==> src/rtl/switch_entry_fifo_pkg.sv <==
// Shared constants for the key-entry path (switch capture on button press).
package switch_entry_fifo_pkg;

  localparam int unsigned SW_WIDTH       = 8;
  localparam int unsigned KEY_FIFO_DEPTH = 4;
  localparam int unsigned CLK_HZ         = 50_000_000;

endpackage : switch_entry_fifo_pkg

==> src/rtl/switch_entry_fifo_entry_ram.sv <==
// DEPTH x WIDTH register array: synchronous write, asynchronous read.
module switch_entry_fifo_entry_ram #(
  parameter int unsigned WIDTH = 8,
  parameter int unsigned DEPTH = 4
) (
  input  logic                     clk,
  input  logic                     we_i,
  input  logic [$clog2(DEPTH)-1:0] waddr_i,
  input  logic [WIDTH-1:0]         wdata_i,
  input  logic [$clog2(DEPTH)-1:0] raddr_i,
  output logic [WIDTH-1:0]         rdata_o
);

  logic [WIDTH-1:0] mem_q [DEPTH];

  // Storage is intentionally not reset; emptiness is tracked by the count.
  always_ff @(posedge clk) begin
    if (we_i) begin
      mem_q[waddr_i] <= wdata_i;
    end
  end

  assign rdata_o = mem_q[raddr_i];

endmodule : switch_entry_fifo_entry_ram

==> src/rtl/switch_entry_fifo.sv <==
// First-word-fall-through FIFO of switch values captured on each key press.
module switch_entry_fifo
  import switch_entry_fifo_pkg::*;
#(
  parameter int unsigned WIDTH = SW_WIDTH,
  parameter int unsigned DEPTH = KEY_FIFO_DEPTH
) (
  input  logic                       clk,
  input  logic                       reset,
  input  logic                       push,
  input  logic [WIDTH-1:0]           sw_in,
  input  logic                       pop,
  input  logic                       clear_ovf,
  output logic [WIDTH-1:0]           data_out,
  output logic                       valid,
  output logic                       full,
  output logic [$clog2(DEPTH+1)-1:0] count,
  output logic                       overflow
);

  localparam int unsigned PTR_W = $clog2(DEPTH);
  localparam int unsigned CNT_W = $clog2(DEPTH+1);

  logic [PTR_W-1:0] rd_ptr_q, rd_ptr_d;
  logic [PTR_W-1:0] wr_ptr_q, wr_ptr_d;
  logic [CNT_W-1:0] count_q, count_d;
  logic             valid_q, valid_d;
  logic             full_q, full_d;
  logic             ovf_q, ovf_d;
  logic             pop_acc_c;
  logic             push_acc_c;
  logic             drop_c;
  logic             we_c;
  logic [WIDTH-1:0] rdata_c;

  // Acceptance, pointer, count and sticky-overflow next state.
  always_comb begin
    rd_ptr_d   = rd_ptr_q;
    wr_ptr_d   = wr_ptr_q;
    count_d    = count_q;
    ovf_d      = ovf_q;
    pop_acc_c  = pop & valid_q;
    push_acc_c = push & (~full_q | pop_acc_c);
    drop_c     = push & full_q & ~pop_acc_c;

    if (pop_acc_c) begin
      rd_ptr_d = rd_ptr_q + PTR_W'(1);
    end
    if (push_acc_c) begin
      wr_ptr_d = wr_ptr_q + PTR_W'(1);
    end
    count_d = count_q + CNT_W'(push_acc_c) - CNT_W'(pop_acc_c);

    // A drop in the same cycle as clear_ovf keeps the flag set.
    if (drop_c) begin
      ovf_d = 1'b1;
    end else if (clear_ovf) begin
      ovf_d = 1'b0;
    end

    valid_d = (count_d != '0);
    full_d  = (count_d == CNT_W'(DEPTH));
  end

  always_ff @(posedge clk) begin
    if (reset) begin
      rd_ptr_q <= '0;
      wr_ptr_q <= '0;
      count_q  <= '0;
      valid_q  <= 1'b0;
      full_q   <= 1'b0;
      ovf_q    <= 1'b0;
    end else begin
      rd_ptr_q <= rd_ptr_d;
      wr_ptr_q <= wr_ptr_d;
      count_q  <= count_d;
      valid_q  <= valid_d;
      full_q   <= full_d;
      ovf_q    <= ovf_d;
    end
  end

  assign we_c = push_acc_c & ~reset;

  switch_entry_fifo_entry_ram #(
    .WIDTH (WIDTH),
    .DEPTH (DEPTH)
  ) u_entry_ram (
    .clk     (clk),
    .we_i    (we_c),
    .waddr_i (wr_ptr_q),
    .wdata_i (sw_in),
    .raddr_i (rd_ptr_q),
    .rdata_o (rdata_c)
  );

  // Head is shown only when an entry exists so stale storage never leaks out.
  assign data_out = valid_q ? rdata_c : '0;
  assign valid    = valid_q;
  assign full     = full_q;
  assign count    = count_q;
  assign overflow = ovf_q;

endmodule : switch_entry_fifo

==> config.mk <==
export PLATFORM = ihp-sg13g2
export DESIGN_NAME = switch_entry_fifo
export DESIGN_NICKNAME = d
export VERILOG_FILES = /design/src/rtl/switch_entry_fifo_pkg.sv /design/src/rtl/switch_entry_fifo_entry_ram.sv /design/src/rtl/switch_entry_fifo.sv
export SDC_FILE = /design/constraint.sdc
export NUM_CORES = 1
export LEC_CHECK = 0
export BUFFER_PORTS_ARGS = -buffer_cell sg13g2_buf_2
export CORE_MARGIN = 20
export CORE_UTILIZATION = 60
export CTS_CLUSTER_SIZE = 4
export DETAILED_ROUTE_END_ITERATION = 8
export HOLD_SLACK_MARGIN = 0.06
export PLACE_DENSITY_LB_ADDON = 0.25
export SYNTH_ARGS = -nofsm -noshare
export SYNTH_HDL_FRONTEND = slang
export SYNTH_SLANG_ARGS = --single-unit
==> constraint.sdc <==
create_clock -name clk -period 1.6 [get_ports clk]
set_input_delay 0.08 -clock clk [delete_from_list [all_inputs] [get_ports clk]]
set_output_delay 0.08 -clock clk [all_outputs]
set_load 0.02 [all_outputs]
# After elaboration in Yosys (flattened, before gate mapping)

Memory sizes are Yosys's and may differ from the RTL's. A register that Yosys moved wholly into a read port is not among the register bits.
Cells that the tools add are included.

$add $sub $neg: 4
Equality and inequality tests: 1
Multiplexer cells: 7
Bitwise gates (word level): 9
Reduce and logical (&&, ||, !) cells: 2

Operators with widths:

| cell                | count |
|---|---|
| $mux 8              | 1 |
| $and 1x1->1         | 5 |
| $add 2x1->2 const B | 2 |
| $mux 1              | 4 |
| $mux 2              | 2 |
| $add 3x1->3         | 1 |
| $eq 3x3->1 const B  | 1 |
| $not 1->1           | 3 |
| $reduce_bool 3->1   | 1 |
| $sub 3x1->3         | 1 |
| $reduce_bool 2->1   | 1 |
| $or 1x1->1          | 1 |

Bits in registers: 10
RAM bits: 32
Input port bits: 13
Memories: 1

Memories:

| name              | words | width | rd ports | clocked after memory_dff | wr ports | line                              | RTL |
|---|---|---|---|---|---|---|---|
| u_entry_ram.mem_q | 4     | 8     | 1        | 1                        | 1        | switch_entry_fifo_entry_ram.sv:14 | `logic [WIDTH-1:0] mem_q [DEPTH];` |

# Logic depth before layout (Yosys ltp)

Gate-level depths: netlist (run 1).

Word-level depth: 6
Mapped depth: 6
Gate-level depth less buffers: 4

# By module

A second synthesis (run 1) with hierarchy kept.

Cells, all modules: 150
Area total of the unflattened synthesis: 3637.9 um2

Modules (own cells, without submodules):

| module                      | times used | cells each | area an instance (um2) | seq. area each (um2) |
|---|---|---|---|---|
| switch_entry_fifo_entry_ram | 1          | 83         | 2561.9                 | 1567.6 |
| switch_entry_fifo           | 1          | 67         | 1075.9                 | 489.9 |

# Worst setup path before layout (run 1)

Ideal clock, no wire load.

Path type: reg-to-reg
Start: register valid_q, in the netlist valid
End: memory u_entry_ram.mem_q[3][0]
Library setup time: 0.122 ns
Data arrival time: 1.046 ns
Data required time: 1.478 ns
Setup slack: 0.432 ns
Cell stages (with the launch flop): 7
Period minus slack after synthesis: 1.168 ns
Path through: dfrbpq_1 -> buf_16 -> nand2_2 -> a21oi_2 -> and4_1 -> buf_8 -> mux2_1

Word-level cells in the longest chain between the ends: 6

Ends and longest elaborated chain:

| what                         | line                              | RTL |
|---|---|---|
| start, declared              | switch_entry_fifo.sv:27           | `logic valid_q, valid_d;` |
| start signal, assigned       | switch_entry_fifo.sv:77           | `valid_q <= valid_d;` |
| $and 1x1->1                  | switch_entry_fifo.sv:42           | `pop_acc_c = pop & valid_q;` |
| $or 1x1->1                   | switch_entry_fifo.sv:43           | `push_acc_c = push & (~full_q \| pop_acc_c);` |
| $and 1x1->1                  | switch_entry_fifo.sv:43           |  |
| $and 1x1->1                  | switch_entry_fifo.sv:83           | `assign we_c = push_acc_c & ~reset;` |
| $mux 1                       | switch_entry_fifo_entry_ram.sv:18 | `if (we_i) begin` |
| $mux 1 (implied by the code) | switch_entry_fifo_entry_ram.sv:19 | `mem_q[waddr_i] <= wdata_i;` |
| end, declared                | switch_entry_fifo_entry_ram.sv:14 |  |

Every way passes these cells.

==> summary.txt, run 1 <==
Run
  • Maximum Capacitance Violations: 0

Cells and area
  • Layout cell share with drive strength beyond 1: 0.158
  • Area Overhead vs Synth: 18.8%
  • Post-layout instance area: 4500 um2
  • Non-filler cells, final: 240
  • Layout net count: 251
  • Commonest cells after routing, fill and taps aside: dfrbpq_1 (44), tiehi (44), mux2_1 (32)
  • N_diodes: 0

Critical path
  • FF-to-FF path depth: 4
  • Crit path max fanout: 8
  • Worst path required time: around 1.5 ns
  • Crit start category: flip-flop
  • CP Data Arrival Time: 1.21 ns
  • Worst r2r src: valid
  • R2R setup slack: 0.34 ns
  • Endpoint class of the critical path: output port
  • Type of the worst setup path: flip-flop to output port
  • Critical R2R Capture: u_entry_ram.mem_q[3][5]

Clock tree
  • Clock insertion delay at the later pin of the skew report: approximately 0.22 ns
  • Clk sinks: 44
  • CTS root buf: buf_4
  • Max Buffers Root-to-Sink: 2
  • Worst-path clk slew: around 0.040 ns
  • Num CTS Buffers: 9
  • H-tree Lvls: 3
  • CTS tree: done
  • Post_cts resized: 0

STA
  • Hold Vio Cnt, Final: 0
  • Worst rel slew slack: 0.825
  • Worst clock skew: 0.00458 ns
  • Pins Over Slew Limit: 0
  • Final Critical Period: 1.29 ns
  • Unrepaired setup endpoints after global routing: no
  • Fin crit share: 0.809
  • Final setup vio count: 0
  • FMAX: about 770 MHz
  • Worst-margin pin slew: between 0.4 and 0.5 ns
  • Max-fanout violation count: 0
  • Setup TNS: 0 ns

Power
  • P_int: approximately 2400 uW
  • Pleak: 0.123 uW
  • Worst vdd ir: between 0.005 and 0.006 V
  • Comb pwr share: 0.163
  • Reg power frac: 0.683
  • Sw Share: 0.188
  • Power per cell area: between 600 and 700 nW/um2
  • Pwr Total: between 2000 and 3000 uW
  • Psw: about 550 uW
  • Clock Power Share: 0.154

Place
  • Placed Area: 4230 um2
  • Number of port buffers: 26
  • Gpl congestion: 0.504
  • Dpl hpwl: between 4000 and 5000 um
  • Placed cell count: between 200 and 250

GRT
  • Vias in the first global route: between 1,000 and 1,500
  • Largest net degree at the start of global routing: 9
  • First-pass GRT wire length: approximately 9500 um
  • Initial antenna violation count: 0
  • Total track usage: 0.0625
  • Global route total overflow: 0

Min path
  • Hold path endpoint: u_entry_ram.mem_q[1][7]
  • Hold WC Path Type: primary input to flip-flop
  • Hold_sp: sw_in[7]
  • Hold Path Depth: 2

Synth
  • Syn Inst Count: roughly 150
  • Library cells used by synthesis: 30
  • Synthesized cell area: about 3800 um2
  • Number of synthesis warnings: 1
  • Seq cells post-synth: 44
  • Mapped Avg Cell Area: 24.7 um2
  • Seq/Total Area, Yosys: 0.570
  • Main synth FF type: dfrbpq_1

Floorplan
  • Die area: ~14,000 um2
  • Starting Density: 0.632
  • I/O pin count: 27
  • Row count: 20
  • # Taps: 0
  • Vert. Die Dim: between 100 and 150 um
  • Die W: between 100 and 150 um
  • Core area: approximately 6000 um2

Drt
  • WL/cell: between 20 and 30 um
  • DRT Wirelength: 6110 um
  • Vias: between 1,000 and 1,500
  • First-pass detailed-route iteration total: 4
  • 1st-iter DRT viols: between 90 and 100
  • DR vias/cell: about 5.6
  • Post-route ant nets: 0
  • Residual DRC: 0

Run status
  • Status: complete, no violations
==> critical path, stage by stage (launching register included) <==
cell and delay [ns]:
dfrbpq_1 0.47, mux4_1 0.34, and2_1 0.09, buf_2 0.10
==> how the worst max path moves through the flow <==
stage	start	end	cells past startpoint
floorplan	valid	u_entry_ram.mem_q[3][0]	6
finish	flip-flop	data_out[0]	3
CTS	flip-flop	data_out[0]	3
detailed placement	valid	u_entry_ram.mem_q[3][5]	4
global route	flip-flop	data_out[0]	3
global placement	valid	u_entry_ram.mem_q[3][3]	4
==> Yosys cell counts (all sizes together) (2+ instances only) <==
master  count  area [um2]
dfrbpq     44        2160
mux2       33         601
and2       10        90.7
nor2        9        65.3
buf         8         145
mux4        8         305
nand3       5        45.4
nor3        5        45.4
a21oi       4        41.7
inv         4        21.8
xnor2       4        58.1
and3        3        38.1
nand2       3        25.4
nand4       3        32.7
nor4        2        21.8
==> logic make-up after synthesis <==
group           count (synthesis)  share of synthesized area
compound gates                  6                     0.0168
xor+xnor                        5                     0.0192
buf+inv                        12                     0.0441
flops                          44                      0.570
mux                            41                      0.239
other cells                     1                    0.00192
simple gates                   44                      0.109
==> timing repair <==
action,in CTS,in global routing
hold buffers,2,5
setup buffers,0,0
hold endpoints to repair,2,10
==> state kept, by name, summed over array words and instances, names as in the netlist, named ones only <==
register	flops
count	3
full	1
overflow	1
rd_ptr_q	2
u_entry_ram.mem_q	32
valid	1
wr_ptr_q	2
==> power by group through the flow <==
stage,clock network (uW),registers (uW),logic (uW)
detailed placement,0,2010,465
CTS,463,2000,471
global placement,0,2000,452
finish,450,2000,476
floorplan,0,1960,386
global route,502,2020,519
==> per-layer routing <==
layer | GRT usage | vias up | wire length, um
Metal5 | 0 | - | 0
Metal4 | 0.00136 | 0 | 197
Metal3 | 0.0848 | 31 | 2390
Metal2 | 0.176 | 594 | 3520
Metal1 | - | 723 | -
==> final cells by class <==
class                      count  area (um2)
inverter                       4        21.8
tie                           44         319
timing repair buffer          39         394
fill                         242        1490
clock buffer                   9         131
clock inverter                 4        21.8
sequential                    44        2160
multi-input combinational     96        1450
==> metrics by stage <==
stage | utilization | hold WS, ns | worst slack, ns
global route | 0.751 | 0.0613 | 0.227
detailed placement | 0.706 | 0.247 | 0.351
global placement | 0.706 | 0.229 | 0.397
CTS | 0.737 | 0.0613 | 0.285
finish | 0.751 | 0.0686 | 0.306
floorplan | - | 0.198 | 0.432
(Power assumes the default switching activity.)
==> run 2: changes to the inputs <==
--- a/config.mk
+++ b/config.mk
@@ -7,7 +7,7 @@
 export LEC_CHECK = 0
 export BUFFER_PORTS_ARGS = -buffer_cell sg13g2_buf_2
 export CORE_MARGIN = 20
-export CORE_UTILIZATION = 60
+export CORE_UTILIZATION = 57
 export CTS_CLUSTER_SIZE = 4
 export DETAILED_ROUTE_END_ITERATION = 8
 export HOLD_SLACK_MARGIN = 0.06
==> constraint.sdc (replaced) <==
create_clock -name clk -period 1.2 [get_ports clk]
set_input_delay 0.06 -clock clk [delete_from_list [all_inputs] [get_ports clk]]
set_output_delay 0.06 -clock clk [all_outputs]
set_load 0.02 [all_outputs]
==> summary.txt, run 2 (same netlist as run 1, synthesis figures left out) <==
STA
  • Worst rel slew slack: 0.882 (+0.0569)
  • Worst-margin pin slew: 0.296 ns (-0.143 ns)
  • FMAX: between 800 and 900 MHz
  • Fin crit share: 0.947
  • Unrepaired setup endpoints after global routing: no
  • Max-fanout violation count: 0 (unchanged)
  • Pins Over Slew Limit: 0 (unchanged)
  • Final setup vio count: 0 (unchanged)
  • Final Critical Period: around 1.1 ns
  • Worst clock skew: 0.00380 ns (-0.000777 ns)
  • Hold Vio Cnt, Final: 0 (unchanged)
  • Setup TNS: 0 ns (unchanged)

Cells and area
  • Most flops, register: u_entry_ram.mem_q
  • Layout cell share with drive strength beyond 1: 0.168 (+0.00970)
  • Layout net count: 255 (+1.6%)
  • Area Overhead vs Synth: 20.5%
  • Commonest cells after routing, fill and taps aside: dfrbpq_1 (44), tiehi (44), mux2_1 (32)
  • N_diodes: 0 (unchanged)
  • Fill cells: 265 (+9.5%)
  • Number of flip-flops in the largest register: 32 (unchanged)

Floorplan
  • Row count: 20 (unchanged)
  • Core area: 6130 um2 (+2.4%)
  • # Taps: 0 (unchanged)
  • Vert. Die Dim: 121 um (+1.7%)
  • Die area: 14,800 um2 (+3.5%)
  • Die W: 121 um (+1.7%)
  • I/O pin count: 27 (unchanged)
  • Starting Density: 0.617 (-0.0150)

Critical path
  • Crit start category: flip-flop
  • CP Data Arrival Time: 1.08 ns (-0.13 ns)
  • CP Cell Sequence: buf_2 > mux4_1 > and2_1 > buf_2
  • Endpoint class of the critical path: output port
  • Critical path's slowest cell: mux4_1
  • Worst path most repeated cell: buf_2
  • Worst path required time: 1.14 ns (-0.38 ns)
  • Slowest stage delay, CP: 0.29 ns (-0.18 ns)
  • Type of the worst setup path: flip-flop to output port
  • Crit path max fanout: 8 (unchanged)

GRT
  • Initial antenna violation count: 0 (unchanged)
  • Vias in the first global route: 1,527 (+5.3%)
  • Total track usage: 0.0630 (+0.000498)
  • Largest net degree at the start of global routing: 9 (unchanged)
  • Global route total overflow: 0 (unchanged)
  • First-pass GRT wire length: 9950 um (+4.5%)

Drt
  • DRT Wirelength: 6060 um (-0.87%)
  • Residual DRC: 0 (unchanged)
  • 1st-iter DRT viols: 139 (+53%)
  • Vias: 1,360 (+0.89%)
  • Post-route ant nets: 0 (unchanged)
  • WL/cell: 24.8 um (-2.5%)
  • First-pass detailed-route iteration total: 4 (unchanged)
  • DR vias/cell: 5.57 (-0.76%)

Min path
  • Hold WC Path Type: primary input to flip-flop

Clock tree
  • Num CTS Buffers: 9 (unchanged)
  • Worst-path clk slew: 0.04 ns (about the same)
  • CTS tree: done
  • Clock insertion delay at the later pin of the skew report: 0.23 ns (about the same)
  • Max Buffers Root-to-Sink: 2 (unchanged)
  • Clk sinks: 44 (unchanged)
  • CTS root buf: buf_4
  • H-tree Lvls: 3 (unchanged)

Power
  • Power per cell area: 855 nW/um2 (+32%)
  • Worst vdd ir: 0.00960 V (+87%)
  • Pwr Total: 3900 uW (+33%)
  • Pleak: 0.125 uW (+1.9%)

Place
  • Dpl hpwl: 4380 um (-3.7%)
  • Gpl congestion: 0.485 (-3.7%)
  • Number of port buffers: 26 (unchanged)

Run status
  • Status: complete, no violations

Run
  • Maximum Capacitance Violations: 0 (unchanged)
run 2: changes by cell type in the layout (fill, tap and decap cells not counted), sizes merged:
cell         previous run  this run
dlygate4sd3             7        10
buf                    41        42
run 2: through the flow:
stage	utilization	cell area, um2	worst slack, ns	std cells	hold WS, ns
floorplan	-	4100	0.0322	196	0.178
detailed placement	0.691	4240	0.0451	221	0.240
global placement	0.691	4240	0.103	221	0.234
CTS	0.743	4560	0.0296	244	0.188
finish	0.743	4560	0.0633	244	0.194
global route	0.743	4560	0.00536	244	0.227
run 2: final timing paths:
kind,startpoint,slack [ns],end,cells past startpoint
hold reg to reg,u_entry_ram.mem_q[1][1],0.32,u_entry_ram.mem_q[1][1],1
hold / removal,push,0.19,wr_ptr_q[0],5
setup / recovery,flip-flop,0.06,data_out[1],4
setup reg to reg,valid,0.11,u_entry_ram.mem_q[3][2],4
run 2: what timing repair did:
action	CTS	global route
hold buffers	10	0
hold endpoints to repair	31	0
gates resized for setup	0	1
setup buffers	0	0
setup endpoints to repair	0	8
run 2: final cells by class:
| type | count | area, um2 | area share |
|---|---|---|---|
| flip-flops and latches | 44 | 2160 | 0.473 |
| multi-input cells | 96 | 1460 | 0.319 |
| repair buffers | 43 | 454 | 0.0995 |
| tie cells | 44 | 319 | 0.0701 |
| clock buffers | 9 | 131 | 0.0287 |
| clock inverters | 4 | 21.8 | 0.00478 |
| inverters | 4 | 21.8 | 0.00478 |
run 2: power by group:
part | switching [uW] | internal, uW
combinational | 263 | 404
sequential | 147 | 2480
clock | 314 | 285
total | 724 | 3170
run 2: layer usage:
layer	global-route usage	routed length, um
Metal2	0.168	3430
Metal3	0.0930	2490
Metal4	0	141
Metal5	0	0
run 2: critical path, delay by kind of cell, from the launching register on:
kind | cells | cell delay [ns]
simple gates | 1 | 0.08
mux | 1 | 0.29
buf+inv | 2 | 0.30
flops | 1 | 0.18
==> run 3: changes to the inputs <==
--- a/config.mk
+++ b/config.mk
@@ -5,6 +5,7 @@
 export SDC_FILE = /design/constraint.sdc
 export NUM_CORES = 1
 export LEC_CHECK = 0
+export ABC_AREA = 1
 export BUFFER_PORTS_ARGS = -buffer_cell sg13g2_buf_2
 export CORE_MARGIN = 20
 export CORE_UTILIZATION = 57
==> summary.txt, run 3 <==
STA
  • Worst-margin pin slew: 0.226 ns (-0.0699 ns)
  • Max-fanout violation count: 0 (unchanged)
  • Pins Over Slew Limit: 0 (unchanged)
  • Final Critical Period: 1.11 ns (-0.0301 ns)
  • Unrepaired setup endpoints after global routing: yes
  • Fin crit share: 0.922 (-0.0251)
  • Final setup vio count: 0 (unchanged)
  • Worst rel slew slack: 0.910 (+0.0279)
  • Hold Vio Cnt, Final: 0 (unchanged)
  • FMAX: 904 MHz (+2.7%)
  • Worst clock skew: 0.00409 ns (+0.000290 ns)
  • Setup TNS: 0 ns (unchanged)

Place
  • Placed cell count: 320 (+45%)
  • Number of port buffers: 26 (unchanged)
  • Dpl hpwl: 5000 um (+14%)
  • Gpl congestion: 0.490 (+0.91%)

Synth
  • Area leader, netlist: dfrbpq_1
  • Synth area leaders: dfrbpq_1 (55%), o21ai_1 (10%), nand2_1 (8.0%), a21oi_1 (4.4%), inv_1 (4.1%)
  • Seq cells post-synth: 44 (unchanged)
  • Syn Inst Count: 247 (+61%)
  • Main synth FF type: dfrbpq_1
  • Mapped Avg Cell Area: 15.8 um2 (-36%)
  • Top-count cell post-synth: dfrbpq_1
  • Seq/Total Area, Yosys: 0.553 (-0.0165)
  • Synthesized cell area: 3900 um2 (+3.0%)
  • Number of synthesis warnings: 1 (unchanged)
  • Commonest cells in the netlist: dfrbpq_1 (44), nand2_1 (43), o21ai_1 (43)
  • Library cells used by synthesis: 22 (-27%)
  • Synth top area share: 0.553 (-0.0165)

Drt
  • Vias: 1,777 (+31%)
  • Residual DRC: 0 (unchanged)
  • 1st-iter DRT viols: 58 (-58%)
  • WL/cell: 19.1 um (-23%)
  • DRT Wirelength: 6540 um (+7.9%)
  • First-pass detailed-route iteration total: 4 (unchanged)
  • DR vias/cell: 5.20 (-6.8%)
  • Post-route ant nets: 0 (unchanged)

Power
  • Worst vdd ir: 0.00774 V (-19%)
  • Clock Power Share: 0.127 (-0.027)
  • Pwr Total: 4750 uW (+22%)
  • Power per cell area: 1020 nW/um2 (+19%)
  • Pleak: 0.139 uW (+11%)
  • Reg power frac: 0.620 (-0.055)
  • Comb pwr share: 0.253 (+0.082)
  • Psw: 1200 uW (+66%)
  • P_int: 3540 uW (+12%)
  • Sw Share: 0.254 (+0.0680)

Critical path
  • Worst path required time: 1.14 ns (about the same)
  • Crit path max fanout: 8 (unchanged)
  • Worst r2r src: valid
  • R2R setup slack: 0.11 ns (about the same)
  • Crit start category: flip-flop
  • Type of the worst setup path: flip-flop to output port
  • Endpoint class of the critical path: output port
  • FF-to-FF path depth: 8 (+4)
  • Critical R2R Capture: u_entry_ram.mem_q[2][5]
  • CP Data Arrival Time: 1.05 ns (-0.03 ns)

Cells and area
  • N_diodes: 0 (unchanged)
  • Non-filler cells, final: 342 (+40%)
  • Area Overhead vs Synth: 19.8%
  • Fill cells: 313 (+18%)
  • Most flops, register: u_entry_ram.mem_q
  • FF/Latch Area: 2160 um2 (unchanged)
  • Multi-input combinational cell area: 1390 um2 (-4.4%)
  • Commonest cells after routing, fill and taps aside: dfrbpq_1 (44), tiehi (44), o21ai_1 (43), nand2_1 (43), buf_2 (34)
  • Layout net count: 353 (+38%)
  • Layout cell share with drive strength beyond 1: 0.152 (-0.0160)
  • Number of flip-flops in the largest register: 32 (unchanged)

Floorplan
  • Vert. Die Dim: 123 um (+0.99%)
  • # Taps: 0 (unchanged)
  • Die W: 123 um (+0.99%)
  • Die area: 15,000 um2 (+2.0%)
  • Core area: 6520 um2 (+6.2%)
  • I/O pin count: 27 (unchanged)
  • Starting Density: 0.598 (-0.0190)
  • Row count: 21 (+5.0%)

GRT
  • Initial antenna violation count: 0 (unchanged)
  • Total track usage: 0.0628 (-0.000148)
  • First-pass GRT wire length: 10,900 um (+9.5%)
  • Largest net degree at the start of global routing: 9 (unchanged)
  • Vias in the first global route: 1,793 (+17%)
  • Global route total overflow: 0 (unchanged)

Clock tree
  • Num CTS Buffers: 9 (unchanged)
  • Clk sinks: 44 (unchanged)
  • Worst-path clk slew: 0.04 ns (about the same)
  • Max Buffers Root-to-Sink: 2 (unchanged)
  • CTS root buf: buf_4
  • CTS tree: done
  • H-tree Lvls: 3 (unchanged)
  • Clock insertion delay at the later pin of the skew report: 0.22 ns (about the same)

Min path
  • Hold WC Path Type: primary input to flip-flop
  • Hold_sp: sw_in[1]
  • Hold Path Depth: 3 (-2)
  • Hold path endpoint: u_entry_ram.mem_q[0][1]

Run status
  • Status: complete, no violations

Run
  • Maximum Capacitance Violations: 0 (unchanged)
==> run 3: kinds of logic (layout without fill, tap and decap cells) <==
family | Yosys count | after routing | synth area share
other cells | 1 | 44 | 0.00186
flops | 44 | 44 | 0.553
compound gates | 63 | 63 | 0.148
buf+inv | 43 | 95 | 0.0876
simple gates | 93 | 93 | 0.198
xor+xnor | 3 | 3 | 0.0112
==> run 3: how the worst max path moves through the flow <==
| stage | slack [ns] | to | depth (start not counted) |
|---|---|---|---|
| 2_1_floorplan | 0.20 | u_entry_ram.mem_q[0][0] | 8 |
| 3_3_place_gp | 0.11 | u_entry_ram.mem_q[2][3] | 7 |
| 3_5_place_dp | 0.07 | u_entry_ram.mem_q[2][5] | 7 |
| 4_1_cts | 0.01 | data_out[0] | 6 |
| 5_1_grt | -0.02 | u_entry_ram.mem_q[2][1] | 8 |
| 6_report | 0.09 | data_out[0] | 6 |
==> run 3: layout make-up <==
| cell class | instances | area share |
|---|---|---|
| clock buffer | 9 | 0.0280 |
| sequential | 44 | 0.462 |
| multi-input combinational | 159 | 0.298 |
| timing repair buffer | 51 | 0.102 |
| clock inverter | 4 | 0.00467 |
| inverter | 31 | 0.0369 |
| tie | 44 | 0.0684 |
==> run 3: per-layer routing <==
layer / global-route usage / part of all wire / wire (um)
Metal3: 0.0947 / 0.42 / 2710
Metal5: 0 / 0.0055 / 36
Metal2: 0.165 / 0.55 / 3590
Metal4: 0.000309 / 0.030 / 195
==> run 3: what timing repair did <==
item	CTS	global route
setup buffers	0	5
hold endpoints to repair	4	1
gates resized for setup	0	8
hold buffers	3	1
endpoints found under the setup margin	0	33
==> run 3: worst max-delay path, cell delays in order (launching register included) <==
cell	delay (ns)
dfrbpq_1	0.19
inv_1	0.09
buf_2	0.15
a21oi_1	0.10
o21ai_1	0.07
a21oi_1	0.09
buf_2	0.13
==> run 3: power by group through the flow <==
| stage | registers, uW | clock network, uW | logic, uW |
|---|---|---|---|
| CTS | 2950 | 625 | 1190 |
| detailed placement | 2970 | 0 | 1170 |
| finish | 2940 | 603 | 1200 |
| global route | 2990 | 686 | 1370 |
| floorplan | 2950 | 0 | 814 |
| global placement | 2960 | 0 | 1130 |
==> run 3: stage by stage <==
stage,setup slack [ns],util,hold WS (ns),instance area [um2]
after global routing,-0.0161,0.716,0.0603,4670
after global placement,0.111,0.674,0.262,4390
final,0.0934,0.716,0.0702,4670
after detailed placement,0.0661,0.674,0.269,4390
after floorplan,0.198,-,0.174,4210
after CTS,0.0139,0.705,0.0618,4590
